--- src/rtl/execute_stage_controller.sv ---
// Execute-stage sequencer: takes one decoded op from decode, runs the executor for 1 or
// MUL_LAT/DIV_LAT cycles, then holds the captured result for the memory stage.
package execute_stage_pkg;
  typedef struct packed {
    logic [3:0] alu_op;
    logic       mem_read;
    logic       mem_write;
    logic       reg_write;
    logic       branch;
    logic       jump_signal;
  } control_signals_struct;
endpackage

// state | meaning
// IDLE  | empty, ready to accept from decode
// EXEC  | executor enabled; window counter runs down to 0, then waits for ex_done
// HOLD  | captured result presented to memory stage until out_ready
module execute_stage_controller
  import execute_stage_pkg::*;
#(
  parameter int XLEN    = 64,
  parameter int MUL_LAT = 3,
  parameter int DIV_LAT = 8
) (
  input  logic                  clk,
  input  logic                  reset,
  input  logic                  in_valid,
  output logic                  in_ready,
  input  logic [XLEN-1:0]       in_pc,
  input  logic [XLEN-1:0]       in_rs1,
  input  logic [XLEN-1:0]       in_rs2,
  input  control_signals_struct in_ctrl,
  input  logic [1:0]            in_kind,
  output logic                  ex_enable,
  output logic [XLEN-1:0]       ex_pc,
  output logic [XLEN-1:0]       ex_rs1,
  output logic [XLEN-1:0]       ex_rs2,
  output control_signals_struct ex_ctrl,
  input  logic                  ex_done,
  input  logic [XLEN-1:0]       ex_result,
  input  logic                  ex_jump,
  input  logic [XLEN-1:0]       ex_target,
  output logic                  out_valid,
  input  logic                  out_ready,
  output logic [XLEN-1:0]       out_result,
  output logic [XLEN-1:0]       out_pc,
  output control_signals_struct out_ctrl,
  output logic                  redirect_valid,
  output logic [XLEN-1:0]       redirect_pc,
  input  logic                  flush,
  output logic                  busy
);

  localparam int CNT_MAX = (MUL_LAT > DIV_LAT) ? MUL_LAT : DIV_LAT;
  localparam int CNT_W   = (CNT_MAX > 1) ? $clog2(CNT_MAX) : 1;

  typedef enum logic [1:0] {IDLE, EXEC, HOLD} state_t;

  state_t                state, state_nxt;
  logic [CNT_W-1:0]      cnt_q, cnt_load;
  logic [XLEN-1:0]       pc_q, rs1_q, rs2_q, result_q, target_q;
  control_signals_struct ctrl_q;
  logic                  jump_q, first_hold_q;
  logic                  accept, complete;

  always_comb begin
    in_ready  = !flush && ((state == IDLE) || ((state == HOLD) && out_ready));
    accept    = in_valid && in_ready;
    complete  = (state == EXEC) && (cnt_q == '0) && ex_done;
    state_nxt = state;
    case (in_kind)
      2'b01:   cnt_load = CNT_W'(MUL_LAT - 1);
      2'b10:   cnt_load = CNT_W'(DIV_LAT - 1);
      default: cnt_load = '0;
    endcase
    case (state)
      IDLE:    if (accept) state_nxt = EXEC;
      EXEC:    if (complete) state_nxt = HOLD;
      HOLD:    if (out_ready) state_nxt = accept ? EXEC : IDLE;
      default: state_nxt = IDLE;
    endcase
    if (flush) state_nxt = IDLE;
  end

  always_ff @(posedge clk) begin
    if (reset) begin
      state        <= IDLE;
      cnt_q        <= '0;
      pc_q         <= '0;
      rs1_q        <= '0;
      rs2_q        <= '0;
      ctrl_q       <= '0;
      result_q     <= '0;
      target_q     <= '0;
      jump_q       <= 1'b0;
      first_hold_q <= 1'b0;
    end else begin
      state <= state_nxt;
      if (accept) begin
        pc_q   <= in_pc;
        rs1_q  <= in_rs1;
        rs2_q  <= in_rs2;
        ctrl_q <= in_ctrl;
        cnt_q  <= cnt_load;
      end else if ((state == EXEC) && (cnt_q != '0)) begin
        cnt_q <= cnt_q - CNT_W'(1);
      end
      // A flush landing on the completion cycle discards the result entirely.
      if (complete && !flush) begin
        result_q <= ex_result;
        jump_q   <= ex_jump;
        target_q <= ex_target;
      end
      first_hold_q <= complete && !flush;
    end
  end

  always_comb begin
    ex_enable            = (state == EXEC);
    ex_pc                = pc_q;
    ex_rs1               = rs1_q;
    ex_rs2               = rs2_q;
    ex_ctrl              = ctrl_q;
    out_valid            = (state == HOLD) && !flush;
    out_result           = result_q;
    out_pc               = pc_q;
    out_ctrl             = ctrl_q;
    out_ctrl.jump_signal = jump_q;
    // Redirect fires once on HOLD entry, never again while memory stalls.
    redirect_valid       = (state == HOLD) && first_hold_q && jump_q && !flush;
    redirect_pc          = redirect_valid ? target_q : '0;
    busy                 = (state != IDLE);
  end

endmodule

--- config.mk ---
export PLATFORM = asap7
export DESIGN_NAME = execute_stage_controller
export DESIGN_NICKNAME = d
export VERILOG_FILES = /design/src/rtl/execute_stage_controller.sv
export SDC_FILE = /design/constraint.sdc
export NUM_CORES = 1
export LEC_CHECK = 0
export BUFFER_PORTS_ARGS = -buffer_cell BUFx2_ASAP7_75t_R
export CAP_MARGIN = 20
export CORE_AREA = 1 1 24.7 24.9
export CORNER = WC
export CTS_CLUSTER_SIZE = 28
export DETAILED_ROUTE_END_ITERATION = 8
export DIE_AREA = 0 0 25.7 25.9
export GPL_ROUTABILITY_DRIVEN = 0
export PLACE_DENSITY_LB_ADDON = 0.12
export SLEW_MARGIN = 15
export SYNTH_ARGS = -nofsm -noshare
export SYNTH_HDL_FRONTEND = slang
export SYNTH_SLANG_ARGS = --single-unit
--- constraint.sdc ---
# times in ps, capacitances in fF
create_clock -name clk -period 1091 [get_ports clk]
set_clock_uncertainty 5 [all_clocks]
set_input_delay 54.55 -clock clk [delete_from_list [all_inputs] [get_ports clk]]
set_output_delay 54.55 -clock clk [all_outputs]
set_load 0.5 [all_outputs]
# Yosys cells after proc, flatten, opt, wreduce, memory -nomap -nowiden
# Index checks and enable logic that the tools add are counted.
word_totals:
  register_bits: 336
  inputBits: 338
op_classes:
  n_addsub: 1
  eq_ne: 7
  mux: 9
  n_reduce_logical: 20
ops:
  columns: ["op", "n"]
  rows:
  - ["64-bit 2-to-1 mux", 1]
  - ["1-bit logical AND", 11]
  - ["2-bit 2-to-1 mux", 3]
  - ["3-bit 2-to-1 mux", 2]
  - ["2-bit case mux with 3 select lines", 1]
  - ["3-bit case mux with 2 select lines", 1]
  - ["2-bit by 1-bit equality test with 1-bit output, second input constant", 2]
  - ["2-bit equality test, second input constant", 2]
  - ["2-bit != test, second input constant", 2]
  - ["2-bit nonzero test", 2]
  - ["3-bit zero test", 1]
  - ["3-bit AND reduction", 1]
  - ["3-bit nonzero test", 1]
  - ["3-bit by 1-bit subtractor with 3-bit output, second input constant", 1]
  - ["2-bit zero test", 1]
  - ["2-bit by 1-bit != test with 1-bit output, second input constant", 1]
  - ["2-bit OR reduction", 1]
  - ["1-bit zero test", 1]
  - ["1-bit logical OR", 1]
  - ["1-bit 2-to-1 mux", 1]

# Logic depth before layout (Yosys ltp)
# Gate-level depths: netlist of run 1.
logic_depth:
  ltp_word: 8
  mapped_depth: 9
  mapped_depth_nobuf: 4

# Worst setup path before layout of run 1
# OpenSTA, ideal clock, no wires.
synth_path:
  kind: "register to output"
  startpoint: "register state[0]"
  endpoint: "output redirect_pc[14]"
  arrival_time_ps: 376.6
  t_required_ps: 1031.4
  setup_slack_ps: 654.8
  stages_incl_launch_ff: 7
  n_path_buf: 2
  path_cell_list: "DFFHQNx1 INVx1 OR3x1 OR3x1 BUFx2 BUFx2 NOR2x1"
synth_via:
  elab_chain_cells: 5
synth_rtl:
  columns: ["item", "line_no", "rtl"]
  rows:
  - ["from (decl)", "59", "state_t state, state_nxt;"]
  - ["from (signal assigned)", "98", "state <= state_nxt;"]
  - ["2-bit equality test", "130", "redirect_valid = (state == HOLD) && first_hold_q && jump_q && !flush;"]
  - ["1-bit logical AND (3 in series)", "130", null]
  - ["64-bit 2-to-1 mux", "131", "redirect_pc = redirect_valid ? target_q : '0;"]
  - ["to (decl)", "49", "output logic [XLEN-1:0] redirect_pc,"]
# Every way passes these cells.

# Worst setup path after layout of run 1
layout_path:
  startpoint: "register state[0]"
  endpoint: "output redirect_pc[1]"
# Same word-level chain as after synthesis.

==> summary.md, run 1 <==
| Metric | Value |
|---|---|
| Die area | 666 um^2 |
| Max-cap violations | 0 |
| Input/output buffers | 744 |
| Setup crit end kind | output port |
| Commonest non-fill, non-tap cell in the layout | BUFx2 |
| Number of global-route vias before repair | 16948 |
| Period utilization | 0.607 |
| Status | complete, no violations |
| TritonCTS clock tree | done |
| Post-DP HPWL | 4490 um |
| Power Density | 2190 nW/um^2 |
| Crit path kind | flip-flop to output port |
| 1st-iter DRT viols | 385 |
| Yosys warning count | 1 |
| Clk sinks | 336 |
| Syn Nets | 2228 |
| Die W | 25.7 um |
| Clk pin slew, worst setup/hold paths | 23 ps |
| # placed instances | 2302 |
| RSZ-0062 raised after global routing | false |
| HP Start | in_rs1[40] |
| Post-route minimum period | 663 ps |
| FF-to-FF path depth | 7 |
| Worst Setup SP | state[0] |
| Fmax | 1.51 GHz |
| H-Tree Depth | 1 |
| VDD IR max | 0.969 mV |
| Mapped Cells | 1890 |
| WL per Instance | 2.21 um |
| Unique masters post-synth | 20 |
| Postcts setup bufs | 0 |
| Cell leakage power | 4130 nW |
| CTS Buf Count | 21 |
| Grt total ovfl | 0 |
| I/O pin count | 745 |
| Synthesized area per cell | 0.125 um^2 |
| Setup TNS | 0 ps |
| Core area | 562 um^2 |
| Slew margin rel. | 0.111 |
| Drt pass-1 iters | 4 |
| Worst r2r src | state[0] |
| Die height | 25.9 um |
| Largest net degree at the start of global routing | 136 |
| Starting Density | 0.419 |
| Register bit count reported by yosys | 336 |
| Worst Hold Depth | 3 |
| Slew Viols, Final | 0 |
| Drt total wl | 6230 um |
| WP data required | 1031 ps |
| Row Count | 88 |
| DP Area | 247 um^2 |
| Via count | 17906 |
| Tot Pwr | 0.000643 W |
| Root Buffer | BUFx8 |
| Share of layout cells above drive strength 1 | 0.686 |
| Post-Layout Inst Area | 294 um^2 |
| Crit path max fanout | 36 |
| Sequential share of the synthesized area | 0.416 |
| Post-route non-filler standard cell count | 2818 |
| Post-Place Setup Slack | 481 ps |
| Final Hold Viols | 0 |
| ANT nets after route | 0 |
| Drt drc | 0 |
| Crit path launch type | flip-flop |
| Tightest Pin Transition | 284 ps |
| Min-Delay Path Class | input pin to flip-flop |
| First-pass GRT wire length | 9280 um |
| DR vias/cell | 6.35 |
| Nets | 2968 |
| Critical path arrival | 603 ps |
| Worst-Skew Late Latency | 128 ps |
| Final setup margin | 428 ps |
| Area Growth Syn to Fin | 24.7% |
| Total Routing Usage GR | 0.108 |
| Cell Area, Synth | 235 um^2 |
| # diodes | 0 |
| Resized cells post-CTS | 0 |
| Most frequent cells in the layout | BUFx2 (1218), DFFHQNx1 (336), OA211x2 (332), INVx1 (275), OR2x2 (203) |
| Max clock buf depth | 3 |
| Final setup viols | 0 |
==> final timing paths <==
kind                    end  slack (ps)
max          redirect_pc[1]         428
min reg2reg        cnt_q[2]         109
max reg2reg      ex_rs2[31]         468
min              ex_rs1[40]           5
==> per-layer routing <==
layer	GRT usage	vias to the layer above	part of all wire	routed length [um]
M7	0	-	0	0
M6	0	0	0	0
M5	0.0384	2	0.068	425
M4	0.0657	447	0.14	900
M3	0.197	1340	0.42	2640
M2	0.231	9065	0.36	2260
M1	-	7052	-	-
==> worst max-delay path: stages (launching register included) <==
cell and delay, ps:
DFFHQNx1 113, INVx1 47, OR3x1 60, OR3x1 51, BUFx6f 52, BUFx24 71, NOR2x1 25, BUFx2 34
==> per-stage QoR <==
stage / utilization / hold slack, ps
4_1_cts: 0.516 / -0.359
3_3_place_gp: 0.440 / 84.0
3_5_place_dp: 0.440 / 84.5
2_1_floorplan: - / 42.6
5_1_grt: 0.522 / 0.341
6_report: 0.522 / 5.20
==> power by group <==
part	switching (W)	internal, W
registers	0.00000443	0.000305
logic	0.0000411	0.0000675
clock network	0.000103	0.000118
==> flip-flops by register name (all words and copies together) (netlist names) <==
name and flops:
cnt_q 3, ex_ctrl 9, ex_pc 64, ex_rs1 64
ex_rs2 64, first_hold_q 1, jump_q 1, out_result 64
state 2, target_q 64
==> cells by family (layout without fill, tap and decap cells) <==
| logic type | count (synthesis) | after routing | share of synthesized area |
|---|---|---|---|
| buf+inv | 797 | 1549 | 0.260 |
| compound gates | 338 | 338 | 0.168 |
| xor+xnor | 1 | 1 | 0.000682 |
| simple gates | 418 | 418 | 0.156 |
| flops | 336 | 336 | 0.416 |
==> cell type report <==
class,count,area (um^2)
clock buffer,30,7.74
clock inverter,5,0.685
fill,2953,268
inverter,276,12.1
multi-input combinational,757,76.2
sequential,336,98.0
tap,176,5.13
timing repair buffer,1238,93.6
==> synthesized netlist by cell type <==
cell / count / area share
AND2x2: 2 / 0.00074
OR5x1: 1 / 0.00050
BUFx3: 66 / 0.025
NOR2x1: 67 / 0.025
INVx1: 276 / 0.051
AND4x1: 1 / 0.00043
OR2x2: 203 / 0.075
BUFx12f: 12 / 0.013
AOI211x1: 1 / 0.00074
AO21x1: 2 / 0.00074
OR4x1: 3 / 0.0013
DFFHQNx1: 336 / 0.42
BUFx6f: 107 / 0.066
NAND2x1: 134 / 0.050
OR3x1: 4 / 0.0015
AND3x1: 3 / 0.0011
OA211x2: 332 / 0.16
AOI21x1: 3 / 0.0015
BUFx2: 336 / 0.10
XNOR2x2: 1 / 0.00068
==> what timing repair did <==
action	4_1_cts	5_1_grt
hold endpoints to repair	334	2
hold buffers	468	2
endpoints found under the setup margin	0	0
(Power assumes the default switching activity.)
==> run 2, diff against run 1 <==
- clock period: 1091 -> 598 ps (I/O delays scaled with it)
==> run 2 against run 1 <==
Wire length is 6.3% higher. Combinational power grew 96%. Worst hold slack better by 3.3 ps. Non-clock buffer count up 352. Count of clock-buffer cells in the layout grew 1. Flip-flop and latch count stayed put. Global-route usage rose by 0.36 points. Via count rose by 9.9%. Largest power group unchanged.
==> summary.md, run 2 (synthesized netlist as in run 1, its figures left out) <==
| Metric | Value |
|---|---|
| Post-DP HPWL | 4690 um |
| CTS Buf Count | 21 |
| Worst Setup SP | state[0] |
| Worst-Skew Late Latency | 127 ps |
| Drt total wl | 6620 um |
| Cell leakage power | 4570 nW |
| Post-route minimum period | 561 ps |
| Die W | 25.7 um |
| Commonest non-fill, non-tap cell in the layout | BUFx2 |
| Drt drc | 0 |
| Die area | 666 um^2 |
| HP Start | ex_done |
| 1st-iter DRT viols | 452 |
| ANT nets after route | 0 |
| Worst r2r src | state[1] |
| Grt total ovfl | 0 |
| TritonCTS clock tree | done |
| Clk pin slew, worst setup/hold paths | 22 ps |
| Drt pass-1 iters | 4 |
| Area Growth Syn to Fin | 34.7% |
| FF-to-FF path depth | 7 |
| Max clock buf depth | 3 |
| Crit path max fanout | 48 |
| I/O pin count | 745 |
| Final setup viols | 0 |
| Die height | 25.9 um |
| Starting Density | 0.419 |
| Period utilization | 0.939 |
| First-pass GRT wire length | 9490 um |
| Crit path kind | flip-flop to output port |
| WP data required | 563 ps |
| RSZ-0062 raised after global routing | false |
| DR WL M3 | 2910 um |
| WL per Instance | 2.09 um |
| WL M4 | 961 um |
| DR vias/cell | 6.20 |
| Tightest Pin Transition | 215 ps |
| Fin util | 0.564 |
| Total Routing Usage GR | 0.111 |
| Min-Delay Path Class | input pin to flip-flop |
| Largest net degree at the start of global routing | 84 |
| Core area | 562 um^2 |
| Input/output buffers | 744 |
| # diodes | 0 |
| Share of layout cells above drive strength 1 | 0.723 |
| Wl on M2 | 2280 um |
| Fmax | 1.78 GHz |
| Root Buffer | BUFx8 |
| Setup TNS | 0 ps |
| Slew margin rel. | 0.329 |
| Max-cap violations | 0 |
| Row Count | 88 |
| Power Density | 3800 nW/um^2 |
| Crit path launch type | flip-flop |
| Critical path arrival | 527 ps |
| Status | complete, no violations |
| Nets | 3320 |
| Worst Hold Depth | 5 |
| Most frequent cells in the layout | BUFx2 (1578), DFFHQNx1 (336), OA211x2 (332), INVx1 (275), OR2x2 (203) |
| H-Tree Depth | 1 |
| Final Hold Viols | 0 |
| Clk sinks | 336 |
| Setup crit end kind | output port |
| Via count | 19673 |
| Number of global-route vias before repair | 17308 |
| VDD IR max | 1.76 mV |
| Slew Viols, Final | 0 |
==> run 2: cell type report <==
cell class	count	area, um^2
fill	2868	245
clock buffer	31	8.19
tap	176	5.13
inverter	276	12.1
sequential	336	98.0
multi-input combinational	757	76.3
timing repair buffer	1590	117
clock inverter	6	0.583
==> run 2: worst paths after layout <==
path | to | slack [ps]
worst min-delay path | first_hold_q | 9
worst max-delay path | redirect_pc[1] | 37
worst min register to register | cnt_q[2] | 108
worst max register to register | out_result[0] | 59
==> run 2: timing repair <==
action | 4_1_cts | 5_1_grt
hold buffers | 474 | 335
setup endpoints to repair | 61 | 17
setup buffers | 1 | 2
gates resized for setup | 3 | 1
endpoints found under the hold margin | 336 | 168
==> run 2: metrics by stage <==
stage	cell area (um^2)	hold slack [ps]	power, W	std cells	setup WS [ps]
5_1_grt	317	2.50	0.00124	3172	11.8
3_3_place_gp	249	58.3	0.000738	2323	93.7
6_report	317	8.55	0.00121	3172	36.6
3_5_place_dp	249	60.0	0.000738	2323	85.6
2_1_floorplan	235	17.9	0.000719	1890	165
4_1_cts	292	-32.6	0.00118	2835	15.4
==> run 2: critical path, cell delays in order (launching register included) <==
cell,delay [ps]
DFFHQNx1,82
INVx1,32
OR3x1,56
OR3x2,76
BUFx12,69
NOR2x1,34
BUFx2,35
==> run 2: metal layers <==
| layer | global-route usage | part of all wire |
|---|---|---|
| M4 | 0.0773 | 0.15 |
| M3 | 0.196 | 0.44 |
| M7 | 0 | 0 |
| M5 | 0.0567 | 0.071 |
| M2 | 0.225 | 0.34 |
| M6 | 0 | 0 |
==> run 2: power by group <==
group          internal (W)  total [W]  switching, W
combinational      0.000135   0.000219     0.0000803
clock              0.000229   0.000421      0.000192
sequential         0.000557   0.000566    0.00000810
total              0.000921    0.00121      0.000280
==> run 3, diff against run 2 <==
- CTS_CLUSTER_DIAMETER: default -> 30
- PLACE_DENSITY_LB_ADDON: 0.12 -> 0.08
==> run 3 against run 2 <==
Global-route usage is essentially flat. Critical endpoint is now redirect_pc[54]. Combinational power shrank 4%. Sequential share of layout area rose by 1.9 points. Largest cell class unchanged. Total power down 12%. Register-to-register slack better by 34 ps. Clock power fell by 32%. Largest power group unchanged. Wire length decreased by 0.70%. Sequential power about the same. Final cell count down 7.0%.
==> summary.md, run 3 (synthesized netlist as in run 1, its figures left out) <==
| Metric | Value |
|---|---|
| Status | complete, no violations |
| Die height | 25.9 um |
| Drt pass-1 iters | 4 |
| Busiest grt layer | M2 |
| Starting Density | 0.419 |
| DP Area | 249 um^2 |
| Fmax | 1.75 GHz |
| Die area | 666 um^2 |
| H-Tree Depth | 1 |
| Post-Place Setup Slack | 98.0 ps |
| Largest net degree at the start of global routing | 84 |
| Post-route minimum period | 571 ps |
| Critical path arrival | 536 ps |
| Final setup margin | 26.7 ps |
| Slew Viols, Final | 0 |
| Most frequent cells in the layout | BUFx2 (1369), DFFHQNx1 (336), OA211x2 (332), INVx1 (275), OR2x2 (203) |
| Number of global-route vias before repair | 17215 |
| Core area | 562 um^2 |
| Max clock buf depth | 3 |
| Clk pin slew, worst setup/hold paths | 29 ps |
| Via count | 18752 |
| Total Routing Usage GR | 0.112 |
| Crit path max fanout | 41 |
| GR Layer Usage M2 | 0.234 |
| Multi-input gate area | 76.2 um^2 |
| Final Hold Viols | 0 |
| Slew margin rel. | 0.283 |
| DR vias/cell | 6.35 |
| Drt total wl | 6570 um |
| Register area | 98.0 um^2 |
| Grt total ovfl | 0 |
| Fill count | 2993 |
| Tightest Pin Transition | 230 ps |
| Crit path launch type | flip-flop |
| Final hold slack | 4.93 ps |
| Post-Layout Inst Area | 298 um^2 |
| CTS Buf Count | 15 |
| Grt M3 use | 0.201 |
| Crit path kind | flip-flop to output port |
| Drt drc | 0 |
| Max-cap violations | 0 |
| First-pass GRT wire length | 9520 um |
| Clk sinks | 336 |
| Die W | 25.7 um |
| Nets | 3115 |
| Power Density | 3550 nW/um^2 |
| VDD IR max | 1.86 mV |
| TritonCTS clock tree | done |
| ANT nets after route | 0 |
| Share of layout cells above drive strength 1 | 0.701 |
| GR Util M4 | 0.0746 |
| Cell leakage power | 4150 nW |
| # diodes | 0 |
| 1st-iter DRT viols | 373 |
| Root Buffer | BUFx8 |
| Area Growth Syn to Fin | 26.8% |
| RSZ-0062 raised after global routing | false |
| Min-Delay Path Class | input pin to flip-flop |
| WL per Instance | 2.23 um |
| Setup crit end kind | output port |
| Commonest non-fill, non-tap cell in the layout | BUFx2 |
| Worst-Skew Late Latency | 123 ps |
| Input/output buffers | 744 |
| Post-DP HPWL | 4830 um |
| Period utilization | 0.955 |
| Final setup viols | 0 |
| Fin util | 0.531 |
| Row Count | 88 |
| Setup TNS | 0 ps |
| I/O pin count | 745 |
| WP data required | 563 ps |
-- run 3: worst paths after layout --
path                     end  slack (ps)  cells past startpoint       start
max          redirect_pc[54]          27                      6    state[0]
min                 cnt_q[1]           5                      5  in_kind[1]
max reg2reg        ex_rs2[8]          92                      6    state[1]
min reg2reg         cnt_q[2]         107                      2    cnt_q[2]
-- run 3: repair_timing --
action | CTS | global route
hold endpoints to repair | 336 | 131
setup buffers | 1 | 2
endpoints found under the setup margin | 61 | 28
gates resized for setup | 5 | 0
hold buffers | 469 | 141
-- run 3: where the power goes --
part	total, W	leakage [nW]	internal (W)	switching (W)
clock network	0.000286	94.8	0.000122	0.000164
registers	0.000565	893	0.000556	0.00000804
logic	0.000210	3160	0.000129	0.0000787
total	0.00106	4150	0.000806	0.000251
-- run 3: final cells by class --
| type | instances | area share |
|---|---|---|
| Tap cell | 176 | 0.0172 |
| Clock buffer | 15 | 0.0147 |
| Inverter | 276 | 0.0406 |
| Sequential cell | 336 | 0.328 |
| Timing Repair Buffer | 1391 | 0.344 |
| Multi-Input combinational cell | 757 | 0.255 |
-- run 3: routing by layer --
layer / vias up / routed length (um)
M1: 7332 / -
M2: 9592 / 2360
M3: 1393 / 2870
M4: 431 / 917
M5: 4 / 423
M6: 0 / 1
M7: - / 0
-- run 3: worst max-delay path: stages, from the launching register on --
cell      delay (ps)
DFFHQNx1          83
INVx1             31
OR3x1             54
OR3x1             80
BUFx10            69
NOR2x1            33
BUFx2             35
-- run 3: per-stage QoR --
| stage | cells | total power, W |
|---|---|---|
| global placement | 2323 | 0.000738 |
| floorplan | 1890 | 0.000719 |
| CTS | 2808 | 0.00105 |
| finish | 2951 | 0.00106 |
| detailed placement | 2323 | 0.000738 |
| global route | 2951 | 0.00109 |
